File: src/rtl/mem_port_sched_if.sv
// Bundle of the IF/MEM request ports and the single-port RAM side of the scheduler.
// The slave modport is the scheduler; the master modport is the surrounding pipeline and memory.
interface mem_port_sched_if #(
   parameter int AW = 32,
   parameter int DW = 32
);
   logic          if_req;
   logic [AW-1:0] if_addr;
   logic [DW-1:0] if_rdata;
   logic          if_ack;
   logic          mem_rd;
   logic          mem_wr;
   logic [AW-1:0] mem_addr;
   logic [DW-1:0] mem_wdata;
   logic [DW-1:0] mem_rdata;
   logic          mem_ack;
   logic          stall_if;
   logic          stall_mem;
   logic          ram_en;
   logic          ram_we;
   logic [AW-1:0] ram_addr;
   logic [DW-1:0] ram_wdata;
   logic [DW-1:0] ram_rdata;
   logic          ram_ready;

   modport slave (
      input  if_req, if_addr, mem_rd, mem_wr, mem_addr, mem_wdata, ram_rdata, ram_ready,
      output if_rdata, if_ack, mem_rdata, mem_ack, stall_if, stall_mem,
             ram_en, ram_we, ram_addr, ram_wdata
   );

   modport master (
      output if_req, if_addr, mem_rd, mem_wr, mem_addr, mem_wdata, ram_rdata, ram_ready,
      input  if_rdata, if_ack, mem_rdata, mem_ack, stall_if, stall_mem,
             ram_en, ram_we, ram_addr, ram_wdata
   );
endinterface

File: src/rtl/mem_port_sched.sv
// Arbitrates one single-port memory between instruction fetch and the load/store stage.
// MEM wins by default; after STARVE_MAX back-to-back MEM grants against a waiting fetch, IF is forced in.
module mem_port_sched #(
   parameter int AW         = 32,
   parameter int DW         = 32,
   parameter int STARVE_MAX = 3
) (
   input  logic            clk,
   input  logic            clrn,
   mem_port_sched_if.slave bus
);
   typedef enum logic [1:0] {IDLE, BUS_IF, BUS_MEM, DONE} state_e;

   localparam logic [3:0] STARVE_LIM = 4'(STARVE_MAX);

   state_e        state_q,     state_d;
   logic          grant_if_q,  grant_if_d;
   logic          we_q,        we_d;
   logic [AW-1:0] addr_q,      addr_d;
   logic [DW-1:0] wdata_q,     wdata_d;
   logic [DW-1:0] if_rdata_q,  if_rdata_d;
   logic [DW-1:0] mem_rdata_q, mem_rdata_d;
   logic [3:0]    starve_q,    starve_d;
   logic          mreq;

   assign mreq = bus.mem_rd | bus.mem_wr;

   always_comb begin
      // NOTE: every variable gets its hold value first so no path through the case infers a latch.
      state_d     = state_q;
      grant_if_d  = grant_if_q;
      we_d        = we_q;
      addr_d      = addr_q;
      wdata_d     = wdata_q;
      if_rdata_d  = if_rdata_q;
      mem_rdata_d = mem_rdata_q;
      starve_d    = starve_q;

      unique case (state_q)
         IDLE: begin
            if (bus.if_req && (starve_q == STARVE_LIM)) begin
               state_d    = BUS_IF;
               grant_if_d = 1'b1;
               we_d       = 1'b0;
               addr_d     = bus.if_addr;
               starve_d   = '0;
            end else if (mreq) begin
               state_d    = BUS_MEM;
               grant_if_d = 1'b0;
               we_d       = bus.mem_wr;
               addr_d     = bus.mem_addr;
               wdata_d    = bus.mem_wdata;
               // Reaching the limit forces IF on the next grant, so the count saturates there.
               starve_d   = bus.if_req ? starve_q + 4'd1 : 4'd0;
            end else if (bus.if_req) begin
               state_d    = BUS_IF;
               grant_if_d = 1'b1;
               we_d       = 1'b0;
               addr_d     = bus.if_addr;
               starve_d   = '0;
            end
         end
         BUS_IF, BUS_MEM: begin
            if (bus.ram_ready) begin
               state_d = DONE;
               if (state_q == BUS_IF) if_rdata_d = bus.ram_rdata;
               else if (!we_q)        mem_rdata_d = bus.ram_rdata;
            end
         end
         DONE:    state_d = IDLE;
         default: state_d = IDLE;
      endcase
   end

   // NOTE: sequential state uses non-blocking assignments so every register samples pre-edge values.
   always_ff @(posedge clk or negedge clrn) begin
      if (!clrn) begin
         state_q     <= IDLE;
         grant_if_q  <= 1'b0;
         we_q        <= 1'b0;
         addr_q      <= '0;
         wdata_q     <= '0;
         if_rdata_q  <= '0;
         mem_rdata_q <= '0;
         starve_q    <= '0;
      end else begin
         state_q     <= state_d;
         grant_if_q  <= grant_if_d;
         we_q        <= we_d;
         addr_q      <= addr_d;
         wdata_q     <= wdata_d;
         if_rdata_q  <= if_rdata_d;
         mem_rdata_q <= mem_rdata_d;
         starve_q    <= starve_d;
      end
   end

   // Strobes decode straight from the state register, so reset clears them without waiting for a clock.
   assign bus.ram_en    = (state_q == BUS_IF) || (state_q == BUS_MEM);
   assign bus.ram_we    = bus.ram_en & we_q;
   assign bus.ram_addr  = addr_q;
   assign bus.ram_wdata = wdata_q;
   assign bus.if_ack    = (state_q == DONE) &  grant_if_q;
   assign bus.mem_ack   = (state_q == DONE) & ~grant_if_q;
   assign bus.if_rdata  = if_rdata_q;
   assign bus.mem_rdata = mem_rdata_q;
   assign bus.stall_if  = bus.if_req & ~bus.if_ack;
   assign bus.stall_mem = mreq & ~bus.mem_ack;
endmodule
File: src/flat_wrapper.sv
// flat-port wrapper written by rule: the top's interface ports become plain ports
module mem_port_sched_flat 
#(
   parameter int AW         = 32,
   parameter int DW         = 32,
   parameter int STARVE_MAX = 3
)
  (clk, clrn, bus_if_req, bus_if_addr, bus_mem_rd, bus_mem_wr, bus_mem_addr, bus_mem_wdata, bus_ram_rdata, bus_ram_ready, bus_if_rdata, bus_if_ack, bus_mem_rdata, bus_mem_ack, bus_stall_if, bus_stall_mem, bus_ram_en, bus_ram_we, bus_ram_addr, bus_ram_wdata);
  mem_port_sched_if #(.AW(AW), .DW(DW)) bus_i ();
  input  logic clk;
  input  logic clrn;
  input wire logic [$bits(bus_i.if_req)-1:0] bus_if_req;
  input wire logic [$bits(bus_i.if_addr)-1:0] bus_if_addr;
  input wire logic [$bits(bus_i.mem_rd)-1:0] bus_mem_rd;
  input wire logic [$bits(bus_i.mem_wr)-1:0] bus_mem_wr;
  input wire logic [$bits(bus_i.mem_addr)-1:0] bus_mem_addr;
  input wire logic [$bits(bus_i.mem_wdata)-1:0] bus_mem_wdata;
  input wire logic [$bits(bus_i.ram_rdata)-1:0] bus_ram_rdata;
  input wire logic [$bits(bus_i.ram_ready)-1:0] bus_ram_ready;
  output wire logic [$bits(bus_i.if_rdata)-1:0] bus_if_rdata;
  output wire logic [$bits(bus_i.if_ack)-1:0] bus_if_ack;
  output wire logic [$bits(bus_i.mem_rdata)-1:0] bus_mem_rdata;
  output wire logic [$bits(bus_i.mem_ack)-1:0] bus_mem_ack;
  output wire logic [$bits(bus_i.stall_if)-1:0] bus_stall_if;
  output wire logic [$bits(bus_i.stall_mem)-1:0] bus_stall_mem;
  output wire logic [$bits(bus_i.ram_en)-1:0] bus_ram_en;
  output wire logic [$bits(bus_i.ram_we)-1:0] bus_ram_we;
  output wire logic [$bits(bus_i.ram_addr)-1:0] bus_ram_addr;
  output wire logic [$bits(bus_i.ram_wdata)-1:0] bus_ram_wdata;
  assign bus_i.if_req = bus_if_req;
  assign bus_i.if_addr = bus_if_addr;
  assign bus_i.mem_rd = bus_mem_rd;
  assign bus_i.mem_wr = bus_mem_wr;
  assign bus_i.mem_addr = bus_mem_addr;
  assign bus_i.mem_wdata = bus_mem_wdata;
  assign bus_i.ram_rdata = bus_ram_rdata;
  assign bus_i.ram_ready = bus_ram_ready;
  assign bus_if_rdata = bus_i.if_rdata;
  assign bus_if_ack = bus_i.if_ack;
  assign bus_mem_rdata = bus_i.mem_rdata;
  assign bus_mem_ack = bus_i.mem_ack;
  assign bus_stall_if = bus_i.stall_if;
  assign bus_stall_mem = bus_i.stall_mem;
  assign bus_ram_en = bus_i.ram_en;
  assign bus_ram_we = bus_i.ram_we;
  assign bus_ram_addr = bus_i.ram_addr;
  assign bus_ram_wdata = bus_i.ram_wdata;
  mem_port_sched #(.AW(AW), .DW(DW), .STARVE_MAX(STARVE_MAX)) u_core (.clk(clk), .clrn(clrn), .bus(bus_i));
endmodule
File: config.mk
export PLATFORM = asap7
export DESIGN_NAME = mem_port_sched_flat
export DESIGN_NICKNAME = d
export VERILOG_FILES = /design/src/rtl/mem_port_sched_if.sv /design/src/rtl/mem_port_sched.sv /design/src/flat_wrapper.sv
export SDC_FILE = /design/constraint.sdc
export NUM_CORES = 1
export LEC_CHECK = 0
export ABC_AREA = 1
export BUFFER_PORTS_ARGS = -buffer_cell BUFx4_ASAP7_75t_R
export CORE_ASPECT_RATIO = 2
export CORE_MARGIN = 1
export CORE_UTILIZATION = 47
export CORNER = BC
export CTS_CLUSTER_DIAMETER = 8
export DETAILED_ROUTE_END_ITERATION = 8
export MAX_ROUTING_LAYER = M5
export PLACE_DENSITY = 0.82
export SYNTH_ARGS = -nofsm -noshare
export SYNTH_HDL_FRONTEND = slang
export SYNTH_SLANG_ARGS = --single-unit
export TNS_END_PERCENT = 100
File: constraint.sdc
# times in ps, capacitances in fF
create_clock -name clk -period 180 [get_ports clk]
set_input_delay 18 -clock clk [delete_from_list [all_inputs] [get_ports clk]]
set_output_delay 18 -clock clk [all_outputs]
set_load 5 [all_outputs]
======== After elaboration in Yosys (flattened, before gate mapping) ========
Index checks and enable logic that the tools add are counted.
word-level totals
  input bits .............................. 134
  word-level logic and storage cells ...... 55
  register bits ........................... 136
  output and inout bits ................... 134
cells by class
  multiplexer cells ....................... 18
  $add $sub $neg .......................... 1
  bitwise gates (word level) .............. 12
  reductions and logical operators ........ 10
  equality and inequality tests ........... 6
operators by type and width
  kind                                                                     number
  32-bit two-way mux                                                       3
  4-bit two-way mux                                                        4
  2-bit two-way mux                                                        4
  1-bit two-way mux                                                        6
  1-bit NOT                                                                6
  2-bit one-hot mux with 3 select lines                                    1
  3-bit AND reduction                                                      2
  1-bit bitwise AND                                                        5
  4-bit by 1-bit adder with 4-bit output, second input constant            1
  2-bit equality test, second input constant                               2
  4-bit by 2-bit equality test with 1-bit output, second input constant    1
  4-bit by 2-bit inequality test with 1-bit output, second input constant  1
  2-bit AND reduction                                                      2
  4-bit AND reduction                                                      1
  3-bit nonzero test                                                       1
  2-bit by 1-bit equality test with 1-bit output, second input constant    1
  2-bit logical NOT                                                        1
  2-bit inequality test, second input constant                             1
  2-bit OR reduction                                                       1
  1-bit logical AND                                                        1
  1-bit logical OR                                                         1
  1-bit OR                                                                 1

======== Depth between registers and ports, before layout ========
Gate-level depths: netlist (run 1).
  depth in word-level cells ............... 4
  gate-level depth with buffers ........... 7
  depth with buffers taken out ............ 6

======== Least setup slack after synthesis (run 1) ========
No wires, ideal clock.
  path kind ............................... flip-flop to flip-flop
  start ................................... register u_core.starve_q[0]
  end ..................................... register u_core.addr_q[10] (netlist: u_core.bus.ram_addr[10])
  data required time ...................... 164.9 ps
  setup time .............................. 15.1 ps
  cell stages (with the launch flop) ...... 8
  data arrival time ....................... 164.0 ps
  path slack .............................. 0.8 ps
  period minus slack after synthesis ...... 179.2 ps
  buffers on the path ..................... 2
  cell sequence ........................... DFFASRHQNx1 > NOR2x2 > INVx2 > OAI21x1 > BUFx3 > BUFx2 > AOI21x1 > AOI21x1
between the ends
  cells in the longest elaborated chain, start to end .. 4
  elaborated cells between the ends (all ways) .. 5
  classes of those cells .................. eq/ne (1); mux (1); reduce/logical (3)
RTL lines
  what                                              RTL line              RTL
  start, declared                                   mem_port_sched.sv:23  logic [3:0] starve_q, starve_d;
  start signal, assigned                            mem_port_sched.sv:94  starve_q <= starve_d;
  4-bit by 2-bit equality test with 1-bit output *  mem_port_sched.sv:41  if (bus.if_req && (starve_q == STARVE_LIM)) begin
  1-bit logical AND *                               mem_port_sched.sv:41
  3-bit nonzero test (no source line)               --
  2-bit AND reduction (no source line)              --
  end signal, assigned                              mem_port_sched.sv:90  addr_q <= addr_d;
  end, declared                                     mem_port_sched.sv:19  logic [AW-1:0] addr_q, addr_d;
Mark *: on every way between the ends. The rest lies on a longest branch, timed or not.
A chain may end at the register's enable or synchronous reset.

======== Final worst setup path (run 1) ========
  start ................................... register u_core.state_q[1]
  end ..................................... output port bus_stall_if
between the ends
  cells in the longest elaborated chain, start to end .. 4
RTL lines
  what                    RTL line               RTL
  start, declared         mem_port_sched.sv:16   state_e state_q, state_d;
  start signal, assigned  mem_port_sched.sv:87   state_q <= state_d;
  2-bit equality test     mem_port_sched.sv:103  assign bus.if_ack = (state_q == DONE) & grant_if_q;
  1-bit bitwise AND       mem_port_sched.sv:103
  1-bit NOT               mem_port_sched.sv:107  assign bus.stall_if = bus.if_req & ~bus.if_ack;
  1-bit bitwise AND       mem_port_sched.sv:107
  end, declared           flat_wrapper.sv:24     output wire logic [$bits(bus_i.stall_if)-1:0] bus_stall_if;
No other way between the ends.

==> summary.md, run 1 <==
| Metric | Value |
|---|---|
| Register Area | 51.6 µm² |
| Peak supply drop | 19400 µV |
| Most common cell after layout, fill and taps aside | BUFx2 |
| Clk pin slew, worst setup/hold paths | 12 ps |
| # nets final | 1714 |
| Residual DRC count | 0 |
| H-tree level count | 4 |
| Crit path time final | 209 ps |
| Number of synthesized register bits | between 100 and 150 |
| Critical path class | reg2out |
| Post-layout util | 0.855 |
| Worst reg2reg endpoint | u_core.bus.ram_addr[0] |
| Final HPWL DP | 1980 µm |
| Layout cell share with drive strength beyond 1 | 0.495 |
| DR iter-0 viols | 153 |
| Hold Crit Start | bus_mem_addr[28] |
| Failing checks | setup timing |
| Max incr delay on CP | 46 ps |
| CP max FO | 3 |
| MaxCap Viol Count | 0 |
| CTS tree | done |
| Pwr per Cell Area | 48500 nW/µm² |
| Synth Instances | roughly 740 |
| Antenna cell count | 0 |
| Reg2reg path depth | 8 |
| Critical R2R Launch | u_core.state_q[1] |
| Tightest hold margin | 2.63 ps |
| Sequential fraction of the synthesis area | 0.510 |
| # fillers | 602 |
| CP startpoint kind | flip-flop |
| Final Hold Fails | 0 |
| Routability cong. | about 0.60 |
| Slew margin rel. | 0.757 |
| Layout area overhead | 78.9% |
| Vias in the first global route | 9248 |
| Die height | 22.7 µm |
| Slew @ Worst Pin | 77.6 ps |
| Most common cell on crit path | BUFx6f |
| Period utilization | 1.16 |
| Most frequent cells in the layout | 390 x BUFx2, 262 x BUFx4, 181 x INVx1 |
| Initial core utilization | 0.478 |
| Data required time of the worst path | between 150 and 200 ps |
| Endpoints failing setup | 59 |
| Critical path origin | u_core.state_q[1] |
| Congestion Overflow GR | 0 |
| Num CTS Buffers | 17 |
| Min-Delay Path Class | in2reg |
| Site Rows | 76 |
| Syn Area/Cell | ~0.14 µm² |
| Clk sinks | 136 |
| Vias/cell | 6.20 |
| Worst skew pair latency | 63 ps |
| GRT Util Overall | 0.177 |
| Count of cell types in the netlist | 23 |
| Initial DRT Pass Iterations | 4 |
| Critical path arrival | 191 ps |
| Area of the multi-input gates | 38.9 µm² |
| Top Ports | 268 |
| Core Area | between 200 and 250 µm² |
| Sw Ratio | 0.434 |
| NetSw | 0.00382 W |
| Finished Layout Cells | 1744 |
| Worst setup path end | bus_stall_if |
| R2r setup slk | -7 ps |
| Critical path depth in cells | 5 |
| DIE AREA | 281 µm² |
| Root Buffer | BUFx4 |
| Syn. warnings | 1 |
| Final WL | a little under 4000 µm |
| Static leakage | 96.8 nW |
| Internal | 0.00497 W |
| Max Slew Vio Count | 0 |
| Via count | 10.8k |
| Skew final | 3.43 ps |
| Routed len/inst | around 2.3 µm |
| First-pass GRT wire length | ~4800 µm |
| CP top delay family | flip-flops |
| Placed cell areas | between 100 and 150 µm² |
| Cell area after synthesis | 101 µm² |
| PortBufs | approximately 270 |
| WP buf/inv | 2 |
| Status | finished with violations |
| RSZ-0062 raised after global routing | true |
| Setup WS post-layout | -28.8 ps |
| CP cell instances | BUFx6f, OR2x6, NOR2x2, NOR2x1, BUFx6f |
| Clk buf depth | 2 |
| ANT nets after route | 0 |
| Post-route cell area | 181 µm² |
| Achievable Freq | 4790 MHz |
| Comb pwr share | 0.611 |
| Clock Power Share | 0.137 |
| Slowest cell on crit path | DFFASRHQNx1 |
| Crit. End Element | output port |
| Largest net degree at the start of global routing | 35 |
| Post-placement cell count | 1292 |
| Die X | 12.4 µm |
| Sequential Power Share | 0.252 |
-- how the worst min path moves through the flow --
| stage | endpoint | cells after the start | slack, ps |
|---|---|---|---|
| after detailed placement | u_core.bus.ram_addr[6] | 1 | 28 |
| after CTS | u_core.bus.ram_addr[16] | 3 | -27 |
| final | u_core.bus.ram_addr[28] | 5 | 3 |
| after floorplan | u_core.bus.if_rdata[0] | 0 | 1 |
| after global placement | u_core.bus.ram_addr[6] | 1 | 27 |
| after global routing | u_core.bus.ram_addr[26] | 5 | -0.3 |
-- routing by layer --
layer  global-route usage  routed length (µm)  vias to the layer above
M7                      -                   0                        -
M6                      -                   0                        0
M5                 0.0449                 255                        0
M4                 0.0549                 515                      203
M3                  0.308                2160                     1103
M2                  0.251                1030                     5736
M1                      -                   -                     3779
-- layout make-up --
class | instances | area share
timing repair buffer | 730 | 0.368
inverter | 185 | 0.0455
clock buffer | 22 | 0.0239
multi-input combinational | 372 | 0.215
sequential | 136 | 0.285
tap | 152 | 0.0245
timing repair inverter | 2 | 0.00137
tie | 136 | 0.0329
clock inverter | 9 | 0.00427
-- logic make-up after synthesis --
family | after synthesis | share of synthesized area
buffers and inverters | 226 | 0.113
flip-flops | 136 | 0.510
AND/OR/NAND/NOR | 163 | 0.145
other | 1 | 0.000433
AO/OA/AOI/OAI | 209 | 0.232
-- registers in the layout, indices dropped and copies added, names as in the netlist --
register / count
u_core.bus.if_rdata: 32
u_core.bus.mem_rdata: 32
u_core.bus.ram_addr: 32
u_core.bus.ram_wdata: 32
u_core.starve_q: 4
u_core.state_q: 2
u_core.grant_if_q: 1
u_core.we_q: 1
-- timing repair --
| action | in CTS | in global routing |
|---|---|---|
| hold buffers | 267 | 122 |
| gates cloned | 0 | 11 |
| pin swaps | 3 | 4 |
| setup buffers | 9 | 12 |
| hold endpoints to repair | 228 | 32 |
| gates resized for setup | 20 | 58 |
| endpoints found under the setup margin | 60 | 77 |
-- cell usage after synthesis --
master / count / share of area
NAND3x1: 3 / 0.0048
NOR2x2: 1 / 0.0014
NAND2x2: 1 / 0.0014
AND3x1: 22 / 0.019
OA21x2: 2 / 0.0020
AOI21x1: 91 / 0.10
INVx3: 1 / 0.00072
TIEHIx1: 1 / 0.00043
BUFx3: 9 / 0.0078
AND2x2: 3 / 0.0026
BUFx4f: 1 / 0.0012
NOR2x1: 76 / 0.066
OAI21x1: 82 / 0.095
AO21x1: 33 / 0.029
OR4x1: 1 / 0.0010
NAND2x1: 54 / 0.047
DFFASRHQNx1: 136 / 0.51
OR2x2: 2 / 0.0017
BUFx2: 29 / 0.021
BUFx6f: 2 / 0.0029
INVx2: 1 / 0.00058
AOI211x1: 1 / 0.0017
INVx1: 183 / 0.079
-- power by group through the flow --
stage / clock network, W / registers (W) / logic, W
final: 0.00120 / 0.00222 / 0.00536
after global routing: 0.00124 / 0.00224 / 0.00550
after CTS: 0.00119 / 0.00218 / 0.00475
after detailed placement: 0 / 0.00221 / 0.00447
after global placement: 0 / 0.00220 / 0.00444
after floorplan: 0 / 0.00218 / 0.00301
-- metrics by stage --
stage                     setup WS (ps)  power, W  setup TNS, ps
after floorplan                   0.831   0.00520              0
after global placement             3.08   0.00664              0
after detailed placement          0.408   0.00668              0
after CTS                         -29.8   0.00812           -147
after global routing              -33.8   0.00897           -475
final                             -28.8   0.00878           -299
-- worst min-delay path: cells and delay by family --
family                 cells  cell delay, ps
AOI/OAI and AO/OA          1               8
buffers and inverters      3              42
and+or+nand+nor            1               8
Note: power is estimated with default switching activity, not from simulation.
==> run 2, diff against run 1 <==
- CTS_CLUSTER_DIAMETER: 8 -> 30
- PLACE_DENSITY: 0.82 -> 0.79
==> summary.md, run 2 (synthesis results as in run 1) <==
| Metric | Value |
|---|---|
| Layout cell share with drive strength beyond 1 | 0.501 |
| First-pass GRT wire length | between 4000 and 5000 µm |
| Status | finished with violations |
| Worst skew pair latency | between 60 and 70 ps |
| CP cell instances | BUFx3, OR2x6, NOR2x2, NOR2x1, BUFx6f |
| Max Slew Vio Count | 0 |
| Clk pin slew, worst setup/hold paths | approximately 12 ps |
| Endpoints failing setup | 75 |
| Vias in the first global route | 9257 |
| CP max FO | 4 |
| Slew @ Worst Pin | 122 ps |
| Clk sinks | 136 |
| GRT Util Overall | 0.165 |
| Overall power | 0.00884 W |
| Post-placement cell count | 1293 |
| Min-Delay Path Class | in2reg |
| Achievable Freq | between 4000 and 5000 MHz |
| Routed len/inst | 2.08 µm |
| CTS tree | done |
| Num CTS Buffers | 17 |
| Pwr per Cell Area | about 49000 nW/µm² |
| Final WL | 3660 µm |
| Failing checks | setup timing |
| Routability cong. | between 0.6 and 0.7 |
| Final Hold Fails | 0 |
| Hold Crit Start | bus_mem_wdata[23] |
| Largest net degree at the start of global routing | 32 |
| H-tree level count | 4 |
| Critical path class | reg2out |
| Congestion Overflow GR | 0 |
| Vias/cell | about 5.9 |
| Worst reg2reg endpoint | u_core.bus.ram_addr[15] |
| R2r setup slk | -28 ps |
| Hold Path Sink | u_core.bus.ram_wdata[23] |
| Slowest cell on crit path | DFFASRHQNx1 |
| DIE AREA | 281 µm² |
| Slew margin rel. | 0.619 |
| Peak supply drop | about 21000 µV |
| Comb pwr share | 0.611 |
| Finished Layout Cells | 1759 |
| Antenna cell count | 0 |
| Most common cell after layout, fill and taps aside | BUFx2 |
| Static leakage | 97.5 nW |
| # nets final | 1728 |
| Critical path origin | u_core.state_q[1] |
| Max incr delay on CP | roughly 43 ps |
| Core Area | 212 µm² |
| WP buf/inv | 2 |
| PortBufs | 267 |
| CP top delay family | flip-flops |
| Final HPWL DP | between 1500 and 2000 µm |
| Via count | 10.4k |
| Crit. End Element | output port |
| Clock Power Share | 0.139 |
| CP startpoint kind | flip-flop |
| Most frequent cells in the layout | 393 x BUFx2, 264 x BUFx4, 181 x INVx1 |
| Data required time of the worst path | 162 ps |
| Crit path time final | 210 ps |
| Clk buf depth | 2 |
| Skew final | between 8 and 9 ps |
| Internal | 0.00507 W |
| Residual DRC count | 0 |
| MaxCap Viol Count | 0 |
| Initial DRT Pass Iterations | 4 |
| Root Buffer | BUFx4 |
| Die height | 22.7 µm |
| Die X | approximately 12 µm |
| Sequential Power Share | 0.250 |
| Hold depth | 6 |
| Critical R2R Launch | u_core.state_q[0] |
| RSZ-0062 raised after global routing | true |
| Setup WS post-layout | -30.0 ps |
| Reg2reg path depth | 9 |
| Initial core utilization | 0.478 |
| DR iter-0 viols | 158 |
| Site Rows | 76 |
| Critical path arrival | 192 ps |
| Period utilization | 1.17 |
| Top Ports | 268 |
| # fillers | 710 |
| Sw Ratio | 0.426 |
| Layout area overhead | 80.0% |
| NetSw | 0.00376 W |
| Setup slack at placement | 9.19 ps |
| ANT nets after route | 0 |
## run 2: changes by cell type in the layout (fill, tap and decap cells not counted), sizes merged
cell	previous run	this run
NAND2	55	56
INV	196	194
BUF	752	768
## run 2: final cells by class
class                   count  area, µm²  share of cell area
clock buffers              24       4.62              0.0254
clock inverters             8      0.700             0.00385
inverters                 185       8.16              0.0449
multi-input cells         373       39.1               0.215
flip-flops and latches    136       51.6               0.283
well taps                 152       4.43              0.0244
tie cells                 136       5.95              0.0327
repair buffers            744       67.4               0.370
repair inverters            1     0.0875            0.000481
## run 2: metal layers
layer,part of all wire,GRT usage,vias to the layer above,wire (µm)
M7,0,-,-,0
M6,0,-,0,0
M5,0.060,0.0478,0,218
M4,0.11,0.0470,197,408
M3,0.56,0.286,922,2050
M2,0.27,0.233,5462,984
M1,-,-,3809,-
## run 2: timing repair
item	in CTS	in global routing
pin swaps	3	3
hold endpoints to repair	162	34
hold buffers	268	124
setup buffers	6	26
setup endpoints to repair	6	76
gates cloned	0	12
resized for setup	16	65
## run 2: per-stage QoR
stage,utilization,setup TNS (ps),area (µm²),hold WS (ps)
after floorplan,-,0,107,1.10
after global placement,0.664,0,141,31.8
after detailed placement,0.664,0,141,32.6
after CTS,0.787,-146,166,-26.7
after global routing,0.860,-1555,182,1.08
final,0.860,-1217,182,2.75
## run 2: power groups by stage
| stage | combinational, W | sequential [W] | clock, W |
|---|---|---|---|
| floorplan | 0.00301 | 0.00218 | 0 |
| global placement | 0.00441 | 0.00220 | 0 |
| detailed placement | 0.00444 | 0.00221 | 0 |
| CTS | 0.00469 | 0.00218 | 0.00123 |
| global route | 0.00555 | 0.00223 | 0.00126 |
| finish | 0.00540 | 0.00221 | 0.00123 |
## run 2: worst max path at each step
stage	end	slack, ps	cells past startpoint
final	bus_stall_if	-30	5
after global routing	bus_ram_we	-36	6
after CTS	bus_ram_we	-28	6
after detailed placement	u_core.bus.ram_wdata[2]	9	6
after global placement	u_core.bus.ram_addr[5]	13	7
after floorplan	u_core.bus.ram_addr[10]	0.8	7
## run 2: worst reg2reg max path, delay by kind of cell, from the launching register on
| family | cells | stage delay (ps) |
|---|---|---|
| buffers and inverters | 5 | 87 |
| AOI/OAI and AO/OA | 2 | 32 |
| and+or+nand+nor | 2 | 23 |
| DFF | 1 | 46 |
==> run 3, diff against run 2 <==
- GPL_TIMING_DRIVEN: default -> 0
==> summary.md, run 3 (synthesis results as in run 1) <==
| Metric | Value |
|---|---|
| Achievable Freq | 4720 MHz |
| Min-Delay Path Class | in2reg |
| Site Rows | 76 |
| Crit. End Element | flip-flop |
| Initial DRT Pass Iterations | 4 |
| CTS tree | done |
| Layout area overhead | 80.0% |
| Setup slack at placement | -20.4 ps |
| Worst skew pair latency | 63 ps |
| Die X | 12.4 µm |
| Layout cell share with drive strength beyond 1 | 0.501 |
| Antenna cell count | 0 |
| Initial core utilization | 0.478 |
| Slew margin rel. | 0.649 |
| Skew final | 4.18 ps |
| Num CTS Buffers | 17 |
| DIE AREA | 281 µm² |
| H-tree level count | 4 |
| GRT Util Overall | 0.178 |
| Critical path arrival | 260 ps |
| Core Area | 212 µm² |
| Status | finished with violations |
| Crit path time final | 212 ps |
| Period utilization | 1.18 |
| Overall power | 0.00882 W |
| CP startpoint kind | flip-flop |
| Failing checks | setup timing |
| # nets final | between 1.5k and 2k |
| Peak supply drop | 23600 µV |
| Data required time of the worst path | 228 ps |
| Setup WS post-layout | -31.8 ps |
| Most frequent cells in the layout | 402 x BUFx2, 262 x BUFx4, 181 x INVx1 |
| Pwr per Cell Area | 48500 nW/µm² |
| Residual DRC count | 0 |
| Max Slew Vio Count | 0 |
| Die height | 22.7 µm |
| Final WL | 3690 µm |
| CP max FO | 10 |
| Setup TNS | -1421 ps |
| Most common cell after layout, fill and taps aside | BUFx2 |
| Clk buf depth | 2 |
| Vias in the first global route | around 9.5k |
| Endpoints failing setup | 80 |
| Slew @ Worst Pin | 112 ps |
| Final Hold Fails | 0 |
| MaxCap Viol Count | 0 |
| Largest net degree at the start of global routing | 137 |
| Clk sinks | 136 |
| DR iter-0 viols | 158 |
| Clk pin slew, worst setup/hold paths | 13 ps |
| Top Ports | between 200 and 300 |
| Routed len/inst | 2.10 µm |
| ANT nets after route | 0 |
| Critical path class | reg2reg |
| PortBufs | 267 |
| First-pass GRT wire length | 4780 µm |
| Via count | 10.5k |
| Final HPWL DP | 1950 µm |
| Routability cong. | 0.597 |
| Static leakage | 98.0 nW |
| RSZ-0062 raised after global routing | true |
| Vias/cell | roughly 6 |
| Root Buffer | BUFx4 |
| Congestion Overflow GR | 0 |
==> run 3: report_power, final <==
group          internal, W  total, W  switching, W
Combinational      0.00234   0.00537       0.00302
Clock             0.000760   0.00125      0.000491
Sequential         0.00195   0.00221      0.000253
Total              0.00506   0.00882       0.00377
==> run 3: path summary, 6_finish.rpt <==
check                                        startpoint                        to  slack, ps  depth (start not counted)
worst min-delay path                  bus_mem_wdata[10]  u_core.bus.ram_wdata[10]          6                          6
min in group asynchronous                          clrn   u_core.bus.ram_addr[21]          7                          5
max in group asynchronous                          clrn  u_core.bus.mem_rdata[22]         79                          6
worst max-delay path                  u_core.state_q[1]    u_core.bus.ram_addr[7]        -32                         10
worst max register to register        u_core.state_q[1]    u_core.bus.ram_addr[7]        -32                         10
worst min register to register  u_core.bus.mem_rdata[4]   u_core.bus.mem_rdata[4]         39                          1
==> run 3: metrics by stage <==
| step | area [µm²] | utilization | std cells | hold WS, ps |
|---|---|---|---|---|
| 2_1_floorplan | 107 | - | 870 | 1.10 |
| 3_3_place_gp | 139 | 0.655 | 1289 | 36.5 |
| 3_5_place_dp | 139 | 0.655 | 1289 | 36.7 |
| 4_1_cts | 170 | 0.802 | 1620 | -26.9 |
| 5_1_grt | 182 | 0.860 | 1754 | 2.59 |
| 6_report | 182 | 0.860 | 1754 | 5.63 |
==> run 3: critical path, cell delays in order, from the launching register on <==
cell and delay, ps:
DFFASRHQNx1 44, BUFx3 20, BUFx3 16, NAND2x2 10, AOI21x1 17, INVx3 19
BUFx3 17, BUFx6f 12, BUFx12f 13, AOI21x1 11, AOI21x1 12
==> run 3: area by class of cell <==
cell class	count	area, µm²
timing repair buffer	702	62.0
tap	152	4.43
clock inverter	8	0.671
fill	659	29.6
tie	136	5.95
buffer	39	5.37
sequential	136	51.6
inverter	185	8.16
clock buffer	24	4.77
multi-input combinational	372	39.1
==> run 3: timing repair <==
item	in CTS	in global routing
endpoints found under the setup margin	107	141
hold buffers	271	122
setup buffers	23	8
resized for setup	95	37
hold endpoints to repair	131	72
cloned	6	3
pin swaps	4	5
==> run 3: layer usage <==
layer,track usage,wire (µm)
M7,-,0
M6,-,0
M5,0.0499,235
M4,0.0519,418
M3,0.322,2070
M2,0.233,969
